--- src/rtl/booth_r4_seq_mult_if.sv ---
// ---------------------------------------------------------------------------
// booth_r4_seq_mult_if
//
// Purpose:
//   Bundles the operand and result handshakes of the iterative radix-4 Booth
//   multiplier so the source and the sink see one coherent bus.
//
// Signals:
//   in_valid   source -> mult   operands a, b, is_signed are valid
//   in_ready   mult -> source   multiplier can accept operands
//   a          source -> mult   multiplicand, WIDTH bits
//   b          source -> mult   multiplier (Booth-recoded), WIDTH bits
//   is_signed  source -> mult   1 = two's-complement operands, 0 = unsigned
//   out_valid  mult -> sink     p holds a completed product
//   out_ready  sink -> mult     sink accepts p
//   p          mult -> sink     registered product, 2*WIDTH bits
//
// Modports:
//   master  the operand source / result sink side
//   slave   the multiplier itself
// ---------------------------------------------------------------------------
interface booth_r4_seq_mult_if #(
    parameter int WIDTH = 8
);
    logic                   in_valid;
    logic                   in_ready;
    logic [WIDTH-1:0]       a;
    logic [WIDTH-1:0]       b;
    logic                   is_signed;
    logic                   out_valid;
    logic                   out_ready;
    logic [2*WIDTH-1:0]     p;

    modport master (
        output in_valid,
        output a,
        output b,
        output is_signed,
        output out_ready,
        input  in_ready,
        input  out_valid,
        input  p
    );

    modport slave (
        input  in_valid,
        input  a,
        input  b,
        input  is_signed,
        input  out_ready,
        output in_ready,
        output out_valid,
        output p
    );
endinterface

--- src/rtl/booth_r4_seq_mult.sv ---
// ---------------------------------------------------------------------------
// booth_r4_seq_mult
//
// Purpose:
//   Iterative radix-4 (modified Booth) multiplier with a generic operand
//   width and a run-time signed/unsigned mode. One Booth digit is retired
//   per clock, so a product takes WIDTH/2+1 clocks after the operands are
//   accepted. Successor of the free-running fixed 8-bit Booth block.
//
// Parameters:
//   WIDTH  operand width in bits; must be even and >= 4
//   OEB_W  width of the pad output-enable bus
//
// Ports:
//   clk     rising-edge clock
//   reset   synchronous, active-high reset
//   bus     slave side of booth_r4_seq_mult_if (operand and result
//           valid/ready handshakes, operands, mode, registered product)
//   io_oeb  pad output-enable bus, constant all-zero (pads are outputs)
//
// Operation:
//   IDLE  in_ready=1; an in_valid accept extends and captures the operands
//         and clears the accumulator.
//   CALC  one Booth digit per clock is added into the accumulator; on the
//         last digit the product register is loaded.
//   DONE  out_valid=1 with p stable until out_ready, then back to IDLE.
// ---------------------------------------------------------------------------
module booth_r4_seq_mult #(
    parameter int WIDTH = 8,
    parameter int OEB_W = 16
) (
    input  logic               clk,
    input  logic               reset,
    booth_r4_seq_mult_if.slave bus,
    output logic [OEB_W-1:0]   io_oeb
);

    // Operands are carried two bits wider than WIDTH so that an unsigned
    // all-ones value still looks positive to the signed Booth recoding.
    localparam int E    = WIDTH + 2;
    localparam int N    = WIDTH / 2 + 1;
    localparam int AW   = 2 * E;
    localparam int CW   = $clog2(N) + 1;
    localparam logic [CW-1:0] LAST = CW'(N - 1);

    typedef enum logic [1:0] {
        IDLE,
        CALC,
        DONE
    } state_t;

    state_t              state;
    logic [CW-1:0]       cnt;
    logic [AW-1:0]       acc;
    logic [AW-1:0]       a_sh;
    logic [E:0]          b_sr;
    logic                in_ready_q;
    logic                out_valid_q;
    logic [2*WIDTH-1:0]  p_q;

    logic [E-1:0]        a_ext;
    logic [E-1:0]        b_ext;
    logic [AW-1:0]       pp;
    logic [AW-1:0]       acc_next;

    assign io_oeb        = '0;
    assign bus.in_ready  = in_ready_q;
    assign bus.out_valid = out_valid_q;
    assign bus.p         = p_q;

    // Operand extension happens at accept time, so the mode is effectively
    // captured together with the operands and later changes of is_signed
    // cannot disturb a running computation.
    always_comb begin
        a_ext = {2'b00, bus.a};
        b_ext = {2'b00, bus.b};
        if (bus.is_signed) begin
            a_ext = {{2{bus.a[WIDTH-1]}}, bus.a};
            b_ext = {{2{bus.b[WIDTH-1]}}, bus.b};
        end
    end

    // Partial product for the current digit. a_sh already holds the
    // multiplicand shifted to the digit's weight and b_sr[2:0] is the
    // current Booth triplet, so no variable indexing is needed.
    always_comb begin
        pp = '0;
        case (b_sr[2:0])
            3'b001, 3'b010: pp = a_sh;
            3'b011:         pp = a_sh << 1;
            3'b100:         pp = ~(a_sh << 1) + AW'(1);
            3'b101, 3'b110: pp = ~a_sh + AW'(1);
            default:        pp = '0;
        endcase
        acc_next = acc + pp;
    end

    // Control FSM and datapath registers. The multiplicand moves left and
    // the multiplier right by one digit per clock; the implicit b_ext[-1]
    // zero lives in b_sr[0] at accept.
    always_ff @(posedge clk) begin
        if (reset) begin
            state       <= IDLE;
            in_ready_q  <= 1'b1;
            out_valid_q <= 1'b0;
            p_q         <= '0;
            cnt         <= '0;
            acc         <= '0;
            a_sh        <= '0;
            b_sr        <= '0;
        end else begin
            case (state)
                IDLE: begin
                    if (bus.in_valid) begin
                        a_sh       <= {{(AW-E){a_ext[E-1]}}, a_ext};
                        b_sr       <= {b_ext, 1'b0};
                        acc        <= '0;
                        cnt        <= '0;
                        in_ready_q <= 1'b0;
                        state      <= CALC;
                    end
                end
                CALC: begin
                    acc  <= acc_next;
                    a_sh <= a_sh << 2;
                    b_sr <= {2'b00, b_sr[E:2]};
                    cnt  <= cnt + 1'b1;
                    if (cnt == LAST) begin
                        p_q         <= acc_next[2*WIDTH-1:0];
                        out_valid_q <= 1'b1;
                        state       <= DONE;
                    end
                end
                DONE: begin
                    if (bus.out_ready) begin
                        out_valid_q <= 1'b0;
                        in_ready_q  <= 1'b1;
                        state       <= IDLE;
                    end
                end
                default: begin
                    state       <= IDLE;
                    in_ready_q  <= 1'b1;
                    out_valid_q <= 1'b0;
                end
            endcase
        end
    end

endmodule

--- src/flat_wrapper.sv ---
// flat-port wrapper written by rule: the top's interface ports become plain ports
module booth_r4_seq_mult_flat 
#(
    parameter int WIDTH = 8,
    parameter int OEB_W = 16
)
  (clk, reset, io_oeb, bus_in_valid, bus_a, bus_b, bus_is_signed, bus_out_ready, bus_in_ready, bus_out_valid, bus_p);
  booth_r4_seq_mult_if #(.WIDTH(WIDTH)) bus_i ();
  input  logic clk;
  input  logic reset;
  output logic [OEB_W-1:0] io_oeb;
  input wire logic [$bits(bus_i.in_valid)-1:0] bus_in_valid;
  input wire logic [$bits(bus_i.a)-1:0] bus_a;
  input wire logic [$bits(bus_i.b)-1:0] bus_b;
  input wire logic [$bits(bus_i.is_signed)-1:0] bus_is_signed;
  input wire logic [$bits(bus_i.out_ready)-1:0] bus_out_ready;
  output wire logic [$bits(bus_i.in_ready)-1:0] bus_in_ready;
  output wire logic [$bits(bus_i.out_valid)-1:0] bus_out_valid;
  output wire logic [$bits(bus_i.p)-1:0] bus_p;
  assign bus_i.in_valid = bus_in_valid;
  assign bus_i.a = bus_a;
  assign bus_i.b = bus_b;
  assign bus_i.is_signed = bus_is_signed;
  assign bus_i.out_ready = bus_out_ready;
  assign bus_in_ready = bus_i.in_ready;
  assign bus_out_valid = bus_i.out_valid;
  assign bus_p = bus_i.p;
  booth_r4_seq_mult #(.WIDTH(WIDTH), .OEB_W(OEB_W)) u_core (.clk(clk), .reset(reset), .bus(bus_i), .io_oeb(io_oeb));
endmodule
--- config.mk ---
export PLATFORM = ihp-sg13g2
export DESIGN_NAME = booth_r4_seq_mult_flat
export DESIGN_NICKNAME = d
export VERILOG_FILES = /design/src/rtl/booth_r4_seq_mult_if.sv /design/src/rtl/booth_r4_seq_mult.sv /design/src/flat_wrapper.sv
export SDC_FILE = /design/constraint.sdc
export NUM_CORES = 1
export LEC_CHECK = 0
export BUFFER_PORTS_ARGS = -buffer_cell sg13g2_buf_4
export CAP_MARGIN = 0
export CORE_ASPECT_RATIO = 2
export CORE_MARGIN = 25
export CORE_UTILIZATION = 35
export CTS_CLUSTER_DIAMETER = 50
export DETAILED_ROUTE_END_ITERATION = 10
export GPL_TIMING_DRIVEN = 0
export PLACE_DENSITY = 0.55
export SETUP_SLACK_MARGIN = 0.05
export SLEW_MARGIN = 20
export SYNTH_ARGS = -nofsm -noshare
export SYNTH_HDL_FRONTEND = slang
export SYNTH_SLANG_ARGS = --single-unit
--- constraint.sdc ---
create_clock -name clk -period 3.3 [get_ports clk]
set_input_delay 0.495 -clock clk [delete_from_list [all_inputs] [get_ports clk]]
set_output_delay 0.495 -clock clk [all_outputs]
set_load 0.01 [all_outputs]
---- Word level (Yosys, flattened, before mapping) ----
Cells that the tools add are included.
operators by class
  bitwise logic cells ..................... 4
  eq/ne operators ......................... 12
  add/subtract/negate cells ............... 4
  mux-type cells .......................... 21
  reduce and logical (&&, ||, !) cells .... 9
operator list
  cell                                                  count
  one-hot mux 20 bit (2 select lines)                   2
  one-hot mux 20 bit (4 select lines)                   1
  adder 20 x 1 -> 20 bit (second input constant)        2
  2-to-1 mux 20 bit                                     2
  inverter 20 bit                                       2
  one-hot mux 11 bit (2 select lines)                   1
  adder 20 bit                                          1
  2-to-1 mux 10 bit                                     2
  2-to-1 mux 11 bit                                     1
  equality test 3 bit (second input constant)           3
  AND reduction 3 bit                                   3
  one-hot mux 4 bit (2 select lines)                    1
  equality test 3 x 2 -> 1 bit (second input constant)  2
  2-to-1 mux 2 bit                                      3
  one-hot mux 1 bit (3 select lines)                    2
  one-hot mux 2 bit (3 select lines)                    1
  adder 4 x 1 -> 4 bit (second input constant)          1
  equality test 4 x 3 -> 1 bit (second input constant)  1
  2-to-1 mux 1 bit                                      4
  2-to-1 mux 4 bit                                      1
  != test 2 bit (second input constant)                 2
  AND reduction 2 bit                                   2
  OR reduction 2 bit                                    2
  equality test 3 x 1 -> 1 bit (second input constant)  1
  other kinds (6)                                       7
word-level totals
  logic and storage cells ................. 58
  flip-flop bits (word level) ............. 75
  input bits .............................. 21
  output and inout bits ................... 34

---- Depth between registers and ports, before layout ----
Gate-level depths: netlist of run 1.
  depth in word-level cells ............... 5
  gate-level depth with buffers ........... 18
  gate-level depth less buffers ........... 13

---- Worst setup path after synthesis of run 1 ----
OpenSTA, ideal clock, no wires.
  path kind ............................... register to register
  start point ............................. register u_core.a_sh[0]
  end point ............................... register u_core.acc[14]
  setup slack ............................. 0.993 ns
  library setup time ...................... 0.132 ns
  arrival ................................. 2.175 ns
  cell stages (with the launch flop) ...... 18
  required time ........................... 3.168 ns
  path through ............................ dfrbpq_1 -> buf_8 -> nor4_2 -> a221oi_1 -> a221oi_1 -> a21o_1 -> buf_2 -> and3_1 -> a21o_2 -> nand3_1 -> o21ai_1 -> a221oi_1 -> buf_4 -> o21ai_1 -> o21ai_1 -> buf_4 -> mux2_1 -> nand4_1
on the way
  word-level cells in the longest chain between the ends .. 5
  elaborated cells on any way between the ends .. 7
  those cells by class .................... 3 x add/sub; 2 x mux; 2 x bitwise
ends and longest elaborated chain
  what                                       RTL line                                          text
  from (decl)                                booth_r4_seq_mult.sv:55                           logic [AW-1:0] a_sh;
  from (signal assigned)                     booth_r4_seq_mult.sv:115                          a_sh <= {{(AW-E){a_ext[E-1]}}, a_ext};
  from (signal assigned)                     booth_r4_seq_mult.sv:125                          a_sh <= a_sh << 2;
  inverter 20 bit (on tied branches)         booth_r4_seq_mult.sv:92, booth_r4_seq_mult.sv:91
  adder 20 x 1 -> 20 bit (on tied branches)  booth_r4_seq_mult.sv:92, booth_r4_seq_mult.sv:91
  one-hot mux 20 bit (4 select lines) (*)    booth_r4_seq_mult.sv:88                           case (b_sr[2:0])
  adder 20 bit (*)                           booth_r4_seq_mult.sv:95                           acc_next = acc + pp;
  one-hot mux 20 bit (2 select lines) (*)    booth_r4_seq_mult.sv:112                          case (state)
  to (signal assigned)                       booth_r4_seq_mult.sv:124                          acc <= acc_next;
  to (decl)                                  booth_r4_seq_mult.sv:54                           logic [AW-1:0] acc;
Every way passes the cells marked *; elsewhere a longest branch is shown, timed or not.
A chain may end at the register's enable or synchronous reset.

---- Worst setup path after layout of run 1 ----
  start point ............................. register u_core.b_sr[1]
  end point ............................... register u_core.acc[15]
on the way
  word-level cells in the longest chain between the ends .. 5
  elaborated cells on any way between the ends .. 11
  those cells by class .................... 1 x add/sub; 6 x eq/ne; 2 x mux; 2 x reduce/logical
ends and longest elaborated chain
  what                                               RTL line                  text
  from (decl)                                        booth_r4_seq_mult.sv:56   logic [E:0] b_sr;
  from (signal assigned)                             booth_r4_seq_mult.sv:116  b_sr <= {b_ext, 1'b0};
  from (signal assigned)                             booth_r4_seq_mult.sv:126  b_sr <= {2'b00, b_sr[E:2]};
  equality test 3 bit, or another cell as far along  booth_r4_seq_mult.sv:88
  OR reduction 2 bit                                 booth_r4_seq_mult.sv:88
  one-hot mux 20 bit (4 select lines) (*)            booth_r4_seq_mult.sv:88
  adder 20 bit (*)                                   booth_r4_seq_mult.sv:95
  one-hot mux 20 bit (2 select lines) (*)            booth_r4_seq_mult.sv:112
Marked as above.

==> results.json, run 1 <==
{
  "status": "finished, violations left",
  "violations": "fanout limit",
  "dieHeight_um": 280,
  "drtPass1Iterations": 5,
  "whs_ns": 0.298,
  "ant_nets": 0,
  "worstPathRequired_ns": 3.48,
  "finalPower_uw": 2540,
  "cap_violations": 0,
  "cpPeakStageDelay_ns": 0.22,
  "die_area_um2": 46000,
  "core_area_um2": 25900,
  "grt_max_degree": 17,
  "routabilityCongestion": 0.511,
  "synthTopCellsByArea": "dfrbpq_1 35%, a21oi_1 7.5%, nor2_1 7.0%",
  "final_cell_mix": "114 x buf_1, 89 x nor2_1, 76 x a21oi_1",
  "dr_wl_metal4_um": 3370,
  "avgSynthCellArea_um2": 12.9,
  "fin_util_pct": 44.6,
  "drc": 0,
  "finClkSkew_ns": 0.00843,
  "num-nets-final": 922,
  "viasPerCell": 6.43,
  "grt_use_total_pct": 7.83,
  "antenna_found_initial": 0,
  "drtIter0Drc": 527,
  "p_leak_uw": 0.943,
  "setup-violations-final": 0,
  "worst_slew_pin_slew_ns": 0.413,
  "arrival_ns": 3.20,
  "synth.top_cell.area_share_pct": 35.1,
  "layout_commonest_cell": "buf_1",
  "clock_latency_ns": 0.30,
  "rsz0062_at_grt": "false",
  "post_drt_wl_per_cell_um": 28.4,
  "grt_first_pass_wirelength_um": 38800,
  "drv_fanout": 1,
  "yosysTopAreaCell": "dfrbpq_1",
  "cts.sink_count": 66,
  "dieWidth_um": 165,
  "critPathMaxFanout": 8,
  "ys_ff_latch": 66,
  "num_rows": 60,
  "cp_top_family": "buffers and inverters",
  "cts.path.max_buffers": 2,
  "power_density_nw_per_um2": 219,
  "grt_pass1_vias": 5545,
  "globalRoute.totalOverflow": 0,
  "route.top_layer_used": "Metal5",
  "clk_pin_slew_ns": 0.03,
  "cp-end-kind": "register",
  "drive_gt1_share_pct": 8.76,
  "initial_core_util_pct": 35.6,
  "antenna_cells": 0,
  "relSlewSlack_pct": 83.5,
  "ys.flop_type": "dfrbpq_1",
  "max_freq_mhz": 330,
  "htree_levels": 4,
  "vias": 5869,
  "ys_seq_area_share_pct": 35.1,
  "crit_chain": "buf_8, buf_1, buf_2, buf_1, and2_1, a21oi_1, a221oi_1, buf_2, a22oi_1, o21ai_1, a221oi_1, nor4_2, nor2_1, a221oi_1, buf_4, or4_1, nand4_1, buf_2, or4_1, nand3_1",
  "cts-root-buf": "buf_8",
  "period_share_pct": 91.7,
  "taps": 0,
  "syn_inst": 712,
  "cp-start-kind": "register",
  "tns_ns": 0,
  "wl_metal3_um": 8750,
  "final_max_slew_viol_count": 0,
  "ys_warn_count": 1,
  "critPathKind": "reg -> reg",
  "area_growth_pct": 25.3,
  "cpMaxStageDelayCell": "nor4_2",
  "hpwl_um": 21400,
  "hp-class": "reg -> reg",
  "cts_buffers": 17,
  "wl_metal2_um": 13800,
  "syn_area_um2": 9220,
  "ios": 55,
  "wl_um": 25900,
  "postCtsHoldBufs": 0,
  "critPathBufInv": 7,
  "synth_cell_type_count": 35,
  "cts_tree": "built",
  "finalCriticalPeriod_ns": 3.03,
  "numPortBuffers": 37,
  "max-vdd-ir-drop_mv": 3.07,
  "finalHoldViolCount": 0
}
-- layout make-up --
| class | count | area (µm²) |
|---|---|---|
| fillers | 1670 | 14400 |
| multi-input cells | 534 | 5120 |
| flip-flops and latches | 66 | 3230 |
| repair buffers | 90 | 927 |
| clock buffers | 17 | 749 |
| plain buffers | 81 | 693 |
| tie cells | 82 | 595 |
| inverters | 29 | 160 |
| clock inverters | 14 | 76.2 |
-- layer usage --
layer / global-route usage, % / vias up
Metal1: - / 2843
Metal2: 21.7 / 2687
Metal3: 9.13 / 331
Metal4: 2.07 / 8
Metal5: 0 / -
-- cell usage after synthesis, drive strengths merged, types with 17 or more instances --
cell	number
xnor2	17
a22oi	19
a221oi	27
nor3	46
nand3	20
a21oi	76
a21o	20
nand2	67
dfrbpq	66
o21ai	54
buf	81
inv	29
nor2	90
-- worst reg2reg max path: cells and delay by family, from the launching register on --
family,cells,stage delay (ns)
AOI/OAI and AO/OA,6,0.85
DFF,1,0.21
and+or+nand+nor,7,0.88
buffers and inverters,7,0.96
-- flip-flops by register name, indices dropped and copies added (netlist names) --
register / cells
u_core.state: 2
u_core.bus.in_ready: 1
u_core.bus.p: 16
u_core.b_sr: 10
u_core.bus.out_valid: 1
u_core.cnt: 4
u_core.a_sh: 16
u_core.acc: 16
-- cell families after synthesis --
kind of cell           share of synthesized area, %
other                                         0.157
XOR/XNOR                                       3.62
multiplexers                                  0.394
AO/OA/AOI/OAI                                  22.1
flip-flops                                     35.1
buffers and inverters                          9.23
AND/OR/NAND/NOR                                29.4
-- what timing repair did --
item | 4_1_cts | 5_1_grt
hold endpoints to repair | 0 | 0
setup buffers | 0 | 8
resized for setup | 0 | 2
setup endpoints to repair | 0 | 6
-- worst paths after layout --
check	startpoint	to	slack, ns	cells after the start
worst max-delay path	u_core.b_sr[1]	u_core.acc[15]	0.27	20
worst min-delay path	u_core.b_sr[9]	u_core.b_sr[9]	0.30	2
worst min register to register	u_core.b_sr[9]	u_core.b_sr[9]	0.30	2
worst max register to register	u_core.b_sr[1]	u_core.acc[15]	0.27	20
-- where the power goes --
part           switching, µW  internal, µW
clock network            321           738
registers               13.0          1120
logic                    223           120
total                    557          1980
-- metrics by stage --
step | instances | setup slack [ns] | instance area, µm²
floorplan | 792 | 0.993 | 9800
global placement | 829 | 0.462 | 10300
detailed placement | 874 | 0.155 | 10700
CTS | 905 | 0.114 | 11500
global route | 913 | 0.0391 | 11600
finish | 913 | 0.274 | 11600
(Power assumes the default switching activity.)
==> run 2: changes to the inputs <==
- SETUP_SLACK_MARGIN: 0.05 -> 0.4
==> run 2 against run 1 <==
  * The run still ends with fanout limit unresolved
  * Sequential power barely moved
  * Cell count rose by 0.44%
  * Worst hold slack barely moved
  * Clock power barely moved
  * Clock-buffer cell count did not move
  * Clock skew barely moved
==> results.json, run 2 (synthesized netlist as in run 1, its figures left out) <==
{
  "core_area_um2": 25900,
  "relSlewSlack_pct": 84.8,
  "ant_nets": 0,
  "clk_pin_slew_ns": 0.03,
  "wl_um": 25900,
  "design_area_um2": 11700,
  "clock_latency_ns": 0.30,
  "cpPeakStageDelay_ns": 0.21,
  "drv_fanout": 1,
  "post_drt_wl_per_cell_um": 28.2,
  "n_fill_cell": 1663,
  "status": "finished, violations left",
  "cap_violations": 0,
  "numPortBuffers": 37,
  "grt_use_total_pct": 7.84,
  "grt_max_degree": 17,
  "cpMaxStageDelayCell": "or3_1",
  "dieWidth_um": 165,
  "cts.sink_count": 66,
  "globalRoute.totalOverflow": 0,
  "seqPwrFrac_pct": 44.5,
  "rsz0062_at_grt": "false",
  "drtIter0Drc": 604,
  "layoutNonFillerInstCount": 917,
  "power_density_nw_per_um2": 217,
  "dr_wl_metal4_um": 3330,
  "arrival_ns": 2.89,
  "cts.path.max_buffers": 2,
  "routabilityCongestion": 0.511,
  "area_growth_pct": 27.2,
  "cts-root-buf": "buf_8",
  "placed_area_um2": 10700,
  "viasPerCell": 6.38,
  "power_frac_clock_pct": 41.5,
  "taps": 0,
  "die_area_um2": 46000,
  "crit_chain": "buf_8, or4_1, buf_2, buf_1, or3_1, a21oi_1, a221oi_1, buf_1, a21oi_2, nand2_1, nor4_2, nor2_1, a221oi_1, buf_4, or4_1, nand4_1, buf_2, or4_1, nand3_1",
  "pwr-share-comb_pct": 14.0,
  "violations": "fanout limit",
  "finalCriticalPeriod_ns": 2.71,
  "ios": 55,
  "final_cell_mix": "104 x buf_1, 88 x nor2_1, 75 x a21oi_1",
  "num_rows": 60,
  "cp-end-kind": "register",
  "finClkSkew_ns": 0.00856,
  "wl_metal3_um": 8700,
  "worstPathRequired_ns": 3.48,
  "cts_buffers": 17,
  "dieHeight_um": 280,
  "final_max_slew_viol_count": 0,
  "critPathKind": "reg -> reg",
  "p_leak_uw": 0.935,
  "hpwl_um": 21400,
  "layout_commonest_cell": "buf_1",
  "critPathMaxFanout": 8,
  "max-vdd-ir-drop_mv": 2.85,
  "antenna_found_initial": 0,
  "grt_pass1_vias": 5554,
  "wl_metal2_um": 13900,
  "cts_tree": "built",
  "antenna_cells": 0,
  "finalHoldViolCount": 0,
  "vias": 5851,
  "num-nets-final": 926,
  "swShare_pct": 21.9,
  "drive_gt1_share_pct": 11.0,
  "finalPower_uw": 2550,
  "cp-start-kind": "register",
  "max_freq_mhz": 369,
  "tns_ns": 0,
  "power.switching_uw": 558,
  "initial_core_util_pct": 35.6,
  "grt_first_pass_wirelength_um": 38900,
  "whs_ns": 0.298,
  "htree_levels": 4,
  "drc": 0,
  "drtPass1Iterations": 5,
  "period_share_pct": 82.2,
  "worst_slew_pin_slew_ns": 0.381,
  "p_int_uw": 1990,
  "setup-violations-final": 0,
  "worst_path_most_repeated_cell": "or4_1",
  "hp-class": "reg -> reg",
  "dp_cells": 874
}
## run 2: area by class of cell
| cell class | instances | area [µm²] | area share, % |
|---|---|---|---|
| Multi-Input combinational cell | 534 | 5160 | 44.0 |
| Inverter | 29 | 160 | 1.36 |
| Clock buffer | 17 | 749 | 6.39 |
| Tie cell | 82 | 595 | 5.08 |
| Clock inverter | 14 | 76.2 | 0.650 |
| Buffer | 81 | 709 | 6.05 |
| Sequential cell | 66 | 3240 | 27.6 |
| Timing Repair Buffer | 94 | 1050 | 8.91 |
## run 2: layer usage
| metal | share of wire [%] | track usage (%) | vias up |
|---|---|---|---|
| Metal5 | 0.066 | 0 | - |
| Metal4 | 13 | 2.23 | 4 |
| Metal3 | 34 | 9.14 | 329 |
| Metal2 | 54 | 21.6 | 2664 |
| Metal1 | - | - | 2854 |
## run 2: stage by stage
step	worst slack [ns]	utilization [%]
3_5_place_dp	0.155	41.1
2_1_floorplan	0.993	-
6_report	0.588	45.3
4_1_cts	0.406	44.6
3_3_place_gp	0.462	39.9
5_1_grt	0.394	45.3
## run 2: worst max-delay path, delay by kind of cell (launching register included)
family,cells,cell delay [ns]
and+or+nand+nor,9,1.22
DFF,1,0.18
buffers and inverters,6,0.70
AOI/OAI and AO/OA,4,0.47
## run 2: repair_timing
item | in CTS | in global routing
gates resized for setup | 5 | 26
endpoints found under the setup margin | 7 | 16
hold buffers | 0 | 0
gates cloned | 0 | 0
hold endpoints to repair | 0 | 0
setup buffers | 6 | 6
pin swaps | 6 | 17
## run 2: final timing paths
kind,start,to,slack (ns),cells past startpoint
hold reg to reg,u_core.b_sr[9],u_core.b_sr[9],0.30,2
setup reg to reg,u_core.a_sh[0],u_core.acc[15],0.59,19
setup / recovery,u_core.a_sh[0],u_core.acc[15],0.59,19
hold / removal,u_core.b_sr[9],u_core.b_sr[9],0.30,2
## run 2: power groups by stage
stage	sequential, µW	clock (µW)	combinational [µW]
after floorplan	1140	0	221
after global placement	1140	0	306
after detailed placement	1140	0	332
after CTS	1130	1080	337
after global routing	1140	1120	393
final	1130	1060	356
==> run 3: changes to the inputs <==
- clock period: 3.3 -> 2.8 ns (I/O delays scaled with it)
==> run 3 against run 2 <==
  * The flow still finishes with violations (fanout limit)
  * Flip-flop and latch count unchanged
  * Register-to-register slack worse by 0.47 ns
  * Sequential share of layout area down 2.1 points
  * Combinational power up 40%
  * Sequential power up 19%
  * Cell count up 7.2%
  * Global-route usage up 0.20 points
  * Via count up 5.0%
  * Utilization up 3.8 points
  * Clock skew up 0.0059 ns
  * Clock power up 18%
  * Final area up 8.3%
==> results.json, run 3 (synthesized netlist as in run 1, its figures left out) <==
{
  "hp-class": "reg -> reg",
  "grt_first_pass_wirelength_um": 40100,
  "globalRoute.totalOverflow": 0,
  "drv_fanout": 1,
  "dieWidth_um": 165,
  "antenna_cells": 0,
  "whs_ns": 0.297,
  "critPathMaxFanout": 5,
  "htree_levels": 4,
  "placed_area_um2": 10700,
  "finalCriticalPeriod_ns": 2.68,
  "worst_path_most_repeated_cell": "buf_1",
  "violations": "fanout limit",
  "taps": 0,
  "cp-start-kind": "register",
  "critPathKind": "reg -> reg",
  "vias": 6146,
  "p_leak_uw": 0.896,
  "cp-end-kind": "register",
  "finalHoldViolCount": 0,
  "cts_tree": "built",
  "post_drt_wl_per_cell_um": 27.8,
  "hold_start": "u_core.b_sr[9]",
  "relSlewSlack_pct": 84.8,
  "drc": 0,
  "hpwl_um": 21400,
  "power.switching_uw": 690,
  "power_frac_clock_pct": 40.6,
  "rr_startpoint": "u_core.b_sr[1]",
  "wl_um": 27300,
  "place_ws_ns": -0.345,
  "numPortBuffers": 37,
  "final_max_slew_viol_count": 0,
  "area_growth_pct": 37.8,
  "clock_latency_ns": 0.31,
  "design_area_um2": 12700,
  "pwr-share-comb_pct": 16.1,
  "antenna_found_initial": 0,
  "finClkSkew_ns": 0.0144,
  "dieHeight_um": 280,
  "drtPass1Iterations": 5,
  "cts_buffers": 17,
  "max-vdd-ir-drop_mv": 3.74,
  "clk_pin_slew_ns": 0.03,
  "final_cell_mix": "148 x buf_1, 87 x nor2_1, 69 x a21oi_1",
  "max_freq_mhz": 373,
  "dp_cells": 874,
  "cpMaxStageDelayCell": "dfrbpq_2",
  "worstPathRequired_ns": 2.96,
  "rsz0062_at_grt": "true",
  "core_area_um2": 25900,
  "routabilityCongestion": 0.511,
  "n_fill_cell": 1596,
  "cap_violations": 0,
  "grt_max_degree": 17,
  "worst_slew_pin_slew_ns": 0.381,
  "p_int_uw": 2400,
  "period_share_pct": 95.8,
  "drive_gt1_share_pct": 15.2,
  "layoutNonFillerInstCount": 983,
  "grt_pass1_vias": 5684,
  "arrival_ns": 2.84,
  "ios": 55,
  "cts.sink_count": 66,
  "ant_nets": 0,
  "multi_input_area_um2": 5300,
  "layout_commonest_cell": "buf_1",
  "num-nets-final": 992,
  "power_density_nw_per_um2": 243,
  "die_area_um2": 46000,
  "cts.path.max_buffers": 2,
  "cpPeakStageDelay_ns": 0.20,
  "grt_use_total_pct": 8.05,
  "cts-root-buf": "buf_8",
  "fin_ws_ns": 0.118,
  "setup-violations-final": 0,
  "critPathLaunch": "u_core.b_sr[1]",
  "status": "finished, violations left",
  "seqPwrFrac_pct": 43.3,
  "viasPerCell": 6.25,
  "swShare_pct": 22.3,
  "initial_core_util_pct": 35.6,
  "seqCellArea_um2": 3240,
  "drtIter0Drc": 610,
  "num_rows": 60
}
-- run 3: routing by layer --
metal,vias to the layer above,wire length [µm],GRT usage (%)
Metal1,2991,-,-
Metal2,2767,14600,22.6
Metal3,379,9020,9.25
Metal4,9,3720,1.95
Metal5,-,12,0
-- run 3: area by class of cell --
class                      count  share of cell area, %
multi-input combinational    534                   41.7
sequential                    66                   25.5
timing repair buffer         160                   13.8
buffer                        81                   6.53
clock buffer                  17                   5.90
tie                           82                   4.69
inverter                      29                   1.27
clock inverter                14                  0.600
-- run 3: repair_timing --
action	CTS	global route
hold buffers	0	0
gates resized for setup	72	33
setup buffers	43	35
pin swaps	40	45
endpoints found under the setup margin	23	19
-- run 3: metrics by stage --
step / setup TNS (ns) / util (%) / power, µW
after global routing: -0.0970 / 49.0 / 3200
after CTS: 0 / 47.3 / 3060
after global placement: -0.0378 / 39.9 / 1710
final: 0 / 49.0 / 3090
after floorplan: 0 / - / 1600
after detailed placement: -1.65 / 41.1 / 1740
-- run 3: worst paths after layout --
kind	endpoint	slack [ns]	cells past startpoint
hold reg to reg	u_core.b_sr[9]	0.30	2
setup / recovery	u_core.bus.p[8]	0.12	28
setup reg to reg	u_core.bus.p[8]	0.12	28
hold / removal	u_core.b_sr[9]	0.30	2
-- run 3: power by group through the flow --
stage	Combinational (µW)	Clock, µW	Sequential, µW
2_1_floorplan	260	0	1340
3_3_place_gp	361	0	1350
3_5_place_dp	391	0	1350
4_1_cts	453	1270	1340
5_1_grt	540	1320	1340
6_report	497	1250	1340
-- run 3: worst max-delay path, delay by kind of cell, from the launching register on --
kind / cells / cell delay, ns
DFF: 1 / 0.20
and+or+nand+nor: 3 / 0.23
AOI/OAI and AO/OA: 3 / 0.21
xor gates and xnor gates: 3 / 0.47
buffers and inverters: 19 / 1.42
